--- config.mk ---
export PLATFORM = ihp-sg13g2
export DESIGN_NAME = traffic_control
export DESIGN_NICKNAME = d
export VERILOG_FILES = /design/src/rtl/traffic_pkg.sv /design/src/rtl/traffic_control.sv
export SDC_FILE = /design/constraint.sdc
export NUM_CORES = 1
export LEC_CHECK = 0
export ABC_AREA = 1
export BUFFER_PORTS_ARGS = -buffer_cell sg13g2_buf_4
export CORE_AREA = 18 18 81 84
export CTS_CLUSTER_DIAMETER = 60
export CTS_CLUSTER_SIZE = 8
export DETAILED_ROUTE_END_ITERATION = 6
export DIE_AREA = 0 0 99 102
export PLACE_DENSITY_LB_ADDON = 0.05
export SYNTH_ARGS = -nofsm -noshare
export SYNTH_HDL_FRONTEND = slang
export SYNTH_SLANG_ARGS = --single-unit
export TNS_END_PERCENT = 5
--- constraint.sdc ---
create_clock -name CLK -period 0.9 [get_ports CLK]
set_clock_uncertainty 0.05 [all_clocks]
set_input_delay 0.09 -clock CLK [delete_from_list [all_inputs] [get_ports CLK]]
set_output_delay 0.09 -clock CLK [all_outputs]
set_load 0.03 [all_outputs]
--- src/rtl/traffic_pkg.sv ---
// Shared definitions for the two-direction traffic-light sequencer.
//  - state_t  : FSM state encoding (four normal phases plus NIGHT)
//  - lamp_t   : one direction's {red, yellow, green} lamp set
//  - LAMP_*   : lamp-vector constants used by the output decode
//  - next_state / is_green_state : sequencing helpers for the normal cycle
package traffic_pkg;

  typedef enum logic [2:0] {
    S_G1R2  = 3'd0,
    S_Y1R2  = 3'd1,
    S_R1G2  = 3'd2,
    S_R1Y2  = 3'd3,
    S_NIGHT = 3'd4
  } state_t;

  typedef struct packed {
    logic r;
    logic y;
    logic g;
  } lamp_t;

  localparam lamp_t LAMP_R   = 3'b100;
  localparam lamp_t LAMP_Y   = 3'b010;
  localparam lamp_t LAMP_G   = 3'b001;
  localparam lamp_t LAMP_OFF = 3'b000;

  // Successor in the normal cycle; anything outside it restarts at G1R2.
  function automatic state_t next_state(input state_t s);
    case (s)
      S_G1R2:  return S_Y1R2;
      S_Y1R2:  return S_R1G2;
      S_R1G2:  return S_R1Y2;
      S_R1Y2:  return S_G1R2;
      default: return S_G1R2;
    endcase
  endfunction

  // Green phases use the long duration, yellow phases the short one.
  function automatic logic is_green_state(input state_t s);
    return (s == S_G1R2) || (s == S_R1G2);
  endfunction

endpackage

--- src/rtl/traffic_control.sv ---
// Two-direction intersection traffic-light sequencer (Moore FSM).
// Ports:
//  CLK      in   system clock, rising edge
//  RST      in   synchronous, active-high reset
//  EN_in    in   [0] one-cycle time tick, [1] hold/freeze
//  SW1      in   1 = normal sequencing, 0 = night (flashing yellow)
//  Red1/Yellow1/Green1  out  direction-1 lamps
//  Red2/Yellow2/Green2  out  direction-2 lamps
// Each normal phase lasts exactly its duration in ticks: the countdown is
// loaded with duration-1 and the phase advances on the tick that finds 0.
module traffic_control
  import traffic_pkg::*;
#(
  parameter int GREEN_TIME  = 25,
  parameter int YELLOW_TIME = 5,
  parameter int CNT_W       = 5
) (
  input  logic       CLK,
  input  logic       RST,
  input  logic [1:0] EN_in,
  input  logic       SW1,
  output logic       Red1,
  output logic       Yellow1,
  output logic       Green1,
  output logic       Red2,
  output logic       Yellow2,
  output logic       Green2
);

  localparam logic [CNT_W-1:0] GREEN_LOAD  = CNT_W'(GREEN_TIME - 1);
  localparam logic [CNT_W-1:0] YELLOW_LOAD = CNT_W'(YELLOW_TIME - 1);

  state_t           state;
  state_t           nxt;
  logic [CNT_W-1:0] cnt;
  logic             flash;
  logic             tick;
  lamp_t            lamp1;
  lamp_t            lamp2;

  // Hold masks the tick, so a tick arriving during a freeze is dropped.
  assign tick = EN_in[0] && !EN_in[1];
  assign nxt  = next_state(state);

  // NOTE: reset is synchronous here, so it lives inside the clocked branch
  // rather than in the sensitivity list; state uses <= so every register
  // sees the pre-edge values of its neighbours.
  always_ff @(posedge CLK) begin
    if (RST) begin
      state <= S_G1R2;
      cnt   <= GREEN_LOAD;
      flash <= 1'b0;
    end else if (!SW1) begin
      if (state != S_NIGHT) begin
        // Entering night: count is left as-is, flashing starts dark.
        state <= S_NIGHT;
        flash <= 1'b0;
      end else if (tick) begin
        flash <= ~flash;
      end
    end else begin
      case (state)
        S_G1R2, S_Y1R2, S_R1G2, S_R1Y2: begin
          if (tick) begin
            if (cnt != '0) begin
              cnt <= cnt - CNT_W'(1);
            end else begin
              state <= nxt;
              cnt   <= is_green_state(nxt) ? GREEN_LOAD : YELLOW_LOAD;
            end
          end
        end
        // Leaving NIGHT and recovering from an illegal encoding both
        // restart the cycle with a full green, regardless of hold.
        default: begin
          state <= S_G1R2;
          cnt   <= GREEN_LOAD;
          flash <= 1'b0;
        end
      endcase
    end
  end

  // NOTE: both lamp sets get a default before the case so no path leaves
  // them unassigned, which would otherwise infer latches.
  always_comb begin
    lamp1 = LAMP_R;
    lamp2 = LAMP_R;
    case (state)
      S_G1R2:  lamp1 = LAMP_G;
      S_Y1R2:  lamp1 = LAMP_Y;
      S_R1G2:  lamp2 = LAMP_G;
      S_R1Y2:  lamp2 = LAMP_Y;
      S_NIGHT: begin
        lamp1 = flash ? LAMP_Y : LAMP_OFF;
        lamp2 = flash ? LAMP_Y : LAMP_OFF;
      end
      default: ;  // illegal encoding shows all-red until recovery
    endcase
  end

  assign Red1    = lamp1.r;
  assign Yellow1 = lamp1.y;
  assign Green1  = lamp1.g;
  assign Red2    = lamp2.r;
  assign Yellow2 = lamp2.y;
  assign Green2  = lamp2.g;

endmodule

**Word-level counts from Yosys, hierarchy flattened**

Cells that the tools add are included.

- Add/subtract/negate cells: 1
- Equality and inequality tests: 10
- Muxes and demuxes: 17
- Bitwise gates (word level): 1
- Reduce and logical (&&, ||, !) cells: 12

Operators by type and width:

| cell | count |
|---|---|
| 5-bit 2-to-1 mux | 4 |
| 3-bit one-hot mux with 3 select lines | 2 |
| 3-bit 2-to-1 mux | 5 |
| 3-bit by 2-bit equality test with 1-bit output (second input constant) | 3 |
| 3-bit inequality test (second input constant) | 3 |
| 3-bit zero test | 2 |
| 2-bit one-hot mux with 3 select lines | 1 |
| 5-bit nonzero test | 1 |
| 5-bit by 1-bit subtractor with 5-bit output (second input constant) | 1 |
| 1-bit 2-to-1 mux | 4 |
| 2-bit inequality test (second input constant) | 2 |
| 2-bit AND reduction | 2 |
| 4-bit OR reduction | 1 |
| 3-bit by 1-bit equality test with 1-bit output (second input constant) | 1 |
| 3-bit equality test (second input constant) | 1 |
| 3-bit AND reduction | 1 |
| 3-bit nonzero test | 1 |
| 2-bit 2-to-1 mux | 1 |
| 2-bit nonzero test | 1 |
| 1-bit logical AND | 1 |
| 1-bit zero test | 1 |
| 1-bit logical OR | 1 |
| 1-bit inverter | 1 |

- Flip-flop bits (word level): 9
- Input bits: 5
- Output and inout bits: 6

**Logic depth before layout (Yosys ltp)**

Gate-level depths: netlist (run 1).

- Word-level depth: 8
- Mapped depth: 9
- Depth with buffers taken out: 9

**Least setup slack after synthesis (run 1)**

Ideal clock, no wire load.

- Path kind: register to output
- Start point: reg state[2]
- End point: out Yellow1
- Data arrival time: 0.708 ns
- Required time: 0.760 ns
- Path slack: 0.052 ns
- Stages on the path, launching flop included: 5
- Path through: dfrbpq_1 -> inv_4 -> nor3_2 -> inv_1 -> o21ai_1

- Cells in the longest elaborated chain, start to end: 2
- Elaborated cells on any way between the ends: 4
- Those cells by class: eq/ne: 2; mux: 1; reduce/logical: 1

Ends and longest elaborated chain:

| what | line | source |
|---|---|---|
| start, declared | traffic_control.sv:33 | `state_t state;` |
| start signal, assigned | traffic_control.sv:68 | `state <= nxt;` |
| 3-bit equality test, or another cell as far along | traffic_control.sv:89 | `case (state)` |
| 3-bit one-hot mux with 3 select lines (*) | traffic_control.sv:89 |  |
| end, declared | traffic_control.sv:23 | `output logic Yellow1,` |

Every way passes the cells marked *; elsewhere a longest branch is shown, timed or not.

**Final worst setup path (run 1)**

- Start point: reg state[2]
- End point: out Red2

- Cells in the longest elaborated chain, start to end: 2
- Elaborated cells on any way between the ends: 4
- Those cells by class: eq/ne: 3; mux: 1

Ends and longest elaborated chain:

| what | line | source |
|---|---|---|
| 3-bit equality test / 3-bit by 2-bit equality test with 1-bit output (equally long branches) | traffic_control.sv:89 |  |
| 3-bit one-hot mux with 3 select lines (*) | traffic_control.sv:89 |  |
| end, declared | traffic_control.sv:25 | `output logic Red2,` |

Marks and branches as above.

==> impl_metrics.csv, run 1 <==
group,metric,value,unit
detailed_routing,avgViaCountPerCell,4.691,
detailed_routing,post_drt_wl_per_cell,17.36,um
final_layout,finish.utilization,0.3597,
yosys,netlist_top_cells_count,"12 x nand2_1, 9 x dfrbpq_1, 9 x inv_1, 9 x nand2_2",
critical_path,r2r_start,"state[2]",
detailed_routing,first_pass_iters,4,
timing,slew_headroom,0.9421,
yosys,ys_seq_area_frac,0.3971,
critical_path,critPathKind,"flip-flop to output pin",
timing,timing.setup.tns,-162.1,ps
die,core-area,4010,um2
clocking,clock_sinks,9,
timing,worst_pin_slew,145.2,ps
yosys,synth_cell_types,20,
critical_path,crit_arrival,800,ps
power,power_frac_comb,0.233,
clocking,htree_levels,1,
clocking,cts_buffers,3,
clocking,cts-root-buf,"buf_2",
placement,place_congestion,0.4355,
detailed_routing,vias,516,
clocking,clk_pin_slew,60,ps
yosys,yosys.area.top_type,"dfrbpq_1",
yosys,synth.most_common_cell,"nand2_1",
critical_path,ff2ff_setup_slack,-30,ps
placement,dp_hpwl,1577,um
status,outcome,"finished, violations left",
die,dieWidth,99,um
clocking,cts_tree,"done",
yosys,yosys_register_bits,9,
critical_path,worstSetupEndpointType,"output pin",
detailed_routing,wl_metal4,0,um
detailed_routing,wl_metal3,735,um
min_path,hold_class,"primary input to flip-flop",
die,std_cell_rows,17,
power,power,1.012,mW
power,switchingPower,0.2435,mW
critical_path,cp-start-kind,"flip-flop",
die,n_tap_cell,0,
power,vdd_ir_drop_max,6.697,mV
power,switching_share,0.2405,
global_route,overflow,0,
yosys,syn_avg_cell_area,13.71,um2
global_route,antenna_found_initial,0,
yosys,synth_ff_type,"dfrbpq_1",
critical_path,crit_required,760,ps
timing,fin_crit,942.4,ps
yosys,yosysWarnings,1,
timing,setup_viol_count_final,6,
min_path,hp-start,"RST",
placement,dp_slack,30.87,ps
timing,hold_viol,0,
detailed_routing,drc,0,
final_layout,final_area,1442,um2
timing,drv_fanout,0,
die,pin_count,11,
detailed_routing,drt_iter0_drc,16,
power,intPower,0.7688,mW
timing,fin_crit_sh,1.047,
timing,maxSlewViolCount,0,
detailed_routing,drtAntennaViolNets,0,
die,die_h,102,um
final_layout,diodes,0,
power,p_clk_frac,0.161,
min_path,hold_depth,2,
global_route,grt_first_pass_wirelength,3096,um
yosys,syn-cell-area,1110,um2
detailed_routing,wl_metal2,1175,um
detailed_routing,drt-total-wl,1910,um
critical_path,cp_max_fo,3,
power,pwr-share-seq,0.606,
yosys,synth_top_area_share,0.3971,
placement,portBuffers,10,
yosys,ys_top_cells_by_area,"dfrbpq_1 40%, nand2_2 8.8%, nand2_1 7.8%",
clocking,hold_buffers,0,
critical_path,r2r_cells,7,
status,violations,"negative setup slack",
clocking,clock_latency,160,ps
final_layout,nNetsFinal,116,
global_route,grt_usage,0.02858,
die,die_area,10100,um2
global_route,grt_pass1_vias,534,
min_path,hold-path-endpoint,"state[2]",
power,p_per_area,701.9,nW/um2
critical_path,critical_path.startpoint,"state[2]",
critical_path,r2r_end,"state[1]",
global_route,grt_max_degree,8,
run,maxCapViolations,0,
timing,rsz0062_at_grt,"yes",
timing,fin_ws,-42.39,ps
timing,max_freq,1061,MHz
yosys,postSynthCellCount,81,
placement,dpl_cell_area,1328,um2
power,leakage,162.3,nW
clocking,cts_max_path_buffers,2,
final_layout,drive_gt1_frac,0.4455,
die,initial_core_util,0.2769,
final_layout,area_growth_syn_to_layout,29.90,%
[per-layer routing]
metal	up-vias	part of all wire	track usage
Metal4	0	0	0
Metal3	0	0.38	0.03679
Metal5	-	0	0
Metal1	310	-	-
Metal2	206	0.62	0.08228
[worst max-delay path by stage]
stage / slack (ps) / endpoint
2_1_floorplan: 50 / Yellow1
3_3_place_gp: 5 / Yellow1
3_5_place_dp: 30 / cnt[2]
4_1_cts: -70 / Yellow1
5_1_grt: -110 / Yellow1
6_report: -40 / Red2
[logic make-up after synthesis]
group / Yosys count / synth area share
AO/OA/AOI/OAI: 11 / 0.1046
XOR/XNOR: 1 / 0.01307
buffers and inverters: 14 / 0.08660
flip-flops: 9 / 0.3971
other: 1 / 0.006536
AND/OR/NAND/NOR: 45 / 0.3922
[layout make-up]
cell class	count	area, um2
Clock buffer	3	27.22
Clock inverter	1	5.443
Fill cell	291	2567
Inverter	14	99.79
Multi-Input combinational cell	57	573.4
Sequential cell	9	446.3
Tie cell	9	65.32
Timing Repair Buffer	17	225.0
[cells in the final DEF, fill, tap and decap left out, types with 5 or more instances in the layout]
cell	instances
nand3_1	6
nor2_1	6
nand2_2	11
inv_1	8
dfrbpq_1	6
buf_2	5
nand2_1	10
buf_4	9
tiehi	9
[stage by stage]
step / hold WS (ps) / instances
after global routing: 13.87 / 110
after CTS: 20.68 / 109
after global placement: 208.1 / 101
after detailed placement: 207.6 / 101
after floorplan: 109.2 / 89
final: 26.93 / 110
[worst max-delay path, stage by stage, from the launching register on]
cell	delay, ps
dfrbpq_2	220
buf_2	90
nor2_2	70
nand2_2	70
and3_1	100
buf_4	90
[state kept, by name, summed over array words and instances, names as in the netlist]
| register | flops |
|---|---|
| flash | 1 |
| cnt | 5 |
| state | 3 |
[power by group through the flow]
stage / clock (mW) / combinational [mW] / sequential, mW
final: 0.163 / 0.236 / 0.613
after global routing: 0.196 / 0.260 / 0.616
after CTS: 0.176 / 0.232 / 0.613
after detailed placement: 0 / 0.220 / 0.620
after global placement: 0 / 0.221 / 0.620
after floorplan: 0 / 0.155 / 0.614
[what timing repair did]
item                                    4_1_cts  5_1_grt
pin swaps                                     2        4
gates resized for setup                       6        4
setup buffers                                 4        1
endpoints found under the setup margin        6       13
Power figures use the tool's default switching activity.
==> run 2: changes to the inputs <==
- BUFFER_PORTS_ARGS: -buffer_cell sg13g2_buf_4 -> -buffer_cell sg13g2_buf_2
==> impl_metrics.csv, run 2 (synthesis results as in run 1) <==
group,metric,value,unit
critical_path,crit_arrival,810,ps
critical_path,critPathKind,"flip-flop to output pin",
critical_path,cp_num_cells,5,
detailed_routing,drt_iter0_drc,16,
final_layout,fillCellCount,291,
critical_path,r2r_cells,7,
critical_path,path_delay_family,"simple AND/OR/NAND/NOR gates",
placement,portBuffers,10,
global_route,use_metal2,0.07992,
power,vdd_ir_drop_max,5.006,mV
final_layout,top_regs,"cnt: 5 flops, state: 3 flops, flash: 1 flops",
die,n_tap_cell,0,
run,maxCapViolations,0,
global_route,grt_usage,0.02910,
die,initial_core_util,0.2769,
global_route,grt_pass1_vias,525,
timing,maxSlewViolCount,0,
clocking,clock_latency,160,ps
status,violations,"negative setup slack",
detailed_routing,vias,533,
global_route,gr-usage-metal4,0,
global_route,grt_first_pass_wirelength,3139,um
clocking,cts_max_path_buffers,2,
min_path,hold_class,"primary input to flip-flop",
die,std_cell_rows,17,
final_layout,nNetsFinal,120,
critical_path,path_cells,"nor2_2 -> nand2_2 -> buf_2 -> and3_1 -> buf_8",
critical_path,slowest_delay,230,ps
clocking,clock_sinks,9,
critical_path,crit_required,760,ps
placement,dp_hpwl,1585,um
timing,timing.setup.tns,-137.1,ps
final_layout,area_growth_syn_to_layout,29.74,%
critical_path,cp_max_fo,7,
clocking,cts_tree,"done",
detailed_routing,first_pass_iters,2,
detailed_routing,drtAntennaViolNets,0,
clocking,cts_buffers,3,
timing,worst_pin_slew,133.7,ps
placement,place_congestion,0.4355,
die,die_h,102,um
status,outcome,"finished, violations left",
global_route,grt.busiest_layer,"Metal2",
detailed_routing,post_drt_wl_per_cell,17.35,um
timing,fin_crit_sh,1.051,
detailed_routing,drt-total-wl,1978,um
power,leakage,161.5,nW
final_layout,finish.utilization,0.3593,
timing,rsz0062_at_grt,"yes",
timing,fin_crit,945.6,ps
global_route,antenna_found_initial,0,
power,p_per_area,708.4,nW/um2
critical_path,critPathBufInv,2,
global_route,grt_max_degree,8,
critical_path,cp-start-kind,"flip-flop",
global_route,metal3_usage,0.04051,
die,die_area,10100,um2
critical_path,worst_path_max_delay_cell,"dfrbpq_2",
die,pin_count,11,
final_layout,most-common-layout-cells,"11 x nand2_2, 11 x buf_2, 10 x nand2_1, 10 x buf_1, 9 x tiehi",
min_path,hold_depth,2,
global_route,overflow,0,
timing,drv_fanout,0,
timing,max_freq,1058,MHz
detailed_routing,drc,0,
clocking,clk_pin_slew,60,ps
clocking,htree_levels,1,
clocking,hold_buffers,0,
final_layout,largest_register_ff_count,5,
detailed_routing,avgViaCountPerCell,4.675,
timing,fin_ws,-45.56,ps
die,dieWidth,99,um
timing,slew_headroom,0.9467,
timing,setup_viol_count_final,5,
final_layout,regMostFlops,"cnt",
clocking,cts-root-buf,"buf_2",
final_layout,drive_gt1_frac,0.4386,
die,core-area,4010,um2
final_layout,diodes,0,
timing,hold_viol,0,
critical_path,worstSetupEndpointType,"output pin",
[run 2: changes by cell type in the layout (fill, tap and decap cells not counted), sizes merged]
cell | before | now
buf | 20 | 24
[run 2: metrics by stage]
stage | worst slack, ps | cells | cell area (um2) | power, mW | hold WS (ps)
finish | -45.56 | 114 | 1441 | 1.021 | 21.93
global route | -118.4 | 114 | 1441 | 1.079 | 6.848
CTS | -76.78 | 111 | 1386 | 1.014 | 18.64
detailed placement | 20.86 | 101 | 1274 | 0.8265 | 204.0
global placement | 13.41 | 101 | 1274 | 0.8258 | 208.2
floorplan | 52.13 | 89 | 1168 | 0.7692 | 109.2
[run 2: final cells by class]
class	instances	area, um2	share of cell area
Timing Repair Buffer	21	206.8	0.1436
Sequential cell	9	446.3	0.3098
Inverter	14	99.79	0.06927
Clock inverter	1	5.443	0.003778
Tie cell	9	65.32	0.04534
Clock buffer	3	27.22	0.01889
Multi-Input combinational cell	57	589.7	0.4093
[run 2: metal layers]
metal | up-vias | routed length [um] | part of all wire
Metal2 | 213 | 1236 | 0.62
Metal5 | - | 0 | 0
Metal1 | 320 | - | -
Metal3 | 0 | 742 | 0.38
Metal4 | 0 | 0 | 0
[run 2: worst register-to-register path, delay by kind of cell (launching register included)]
kind / cells / stage delay, ps
flip-flops: 1 / 230
AO/OA/AOI/OAI: 2 / 200
AND/OR/NAND/NOR: 3 / 170
buffers and inverters: 2 / 110
[run 2: report_power, final]
part,total [mW],internal [mW],switching (mW)
Sequential,0.615,0.586,0.0290
Clock,0.167,0.0698,0.0971
Combinational,0.239,0.111,0.127
Total,1.02,0.767,0.253
[run 2: repair_timing]
action,CTS,global route
setup buffers,6,3
gates cloned,0,0
gates resized for setup,9,7
pin swaps,6,4
endpoints found under the setup margin,8,13
[run 2: worst paths after layout]
| path | from | to | slack (ps) |
|---|---|---|---|
| hold / removal | RST | state[2] | 20 |
| setup / recovery | state[0] | Red2 | -50 |
| setup reg to reg | state[2] | cnt[2] | 20 |
| hold reg to reg | flash | flash | 260 |
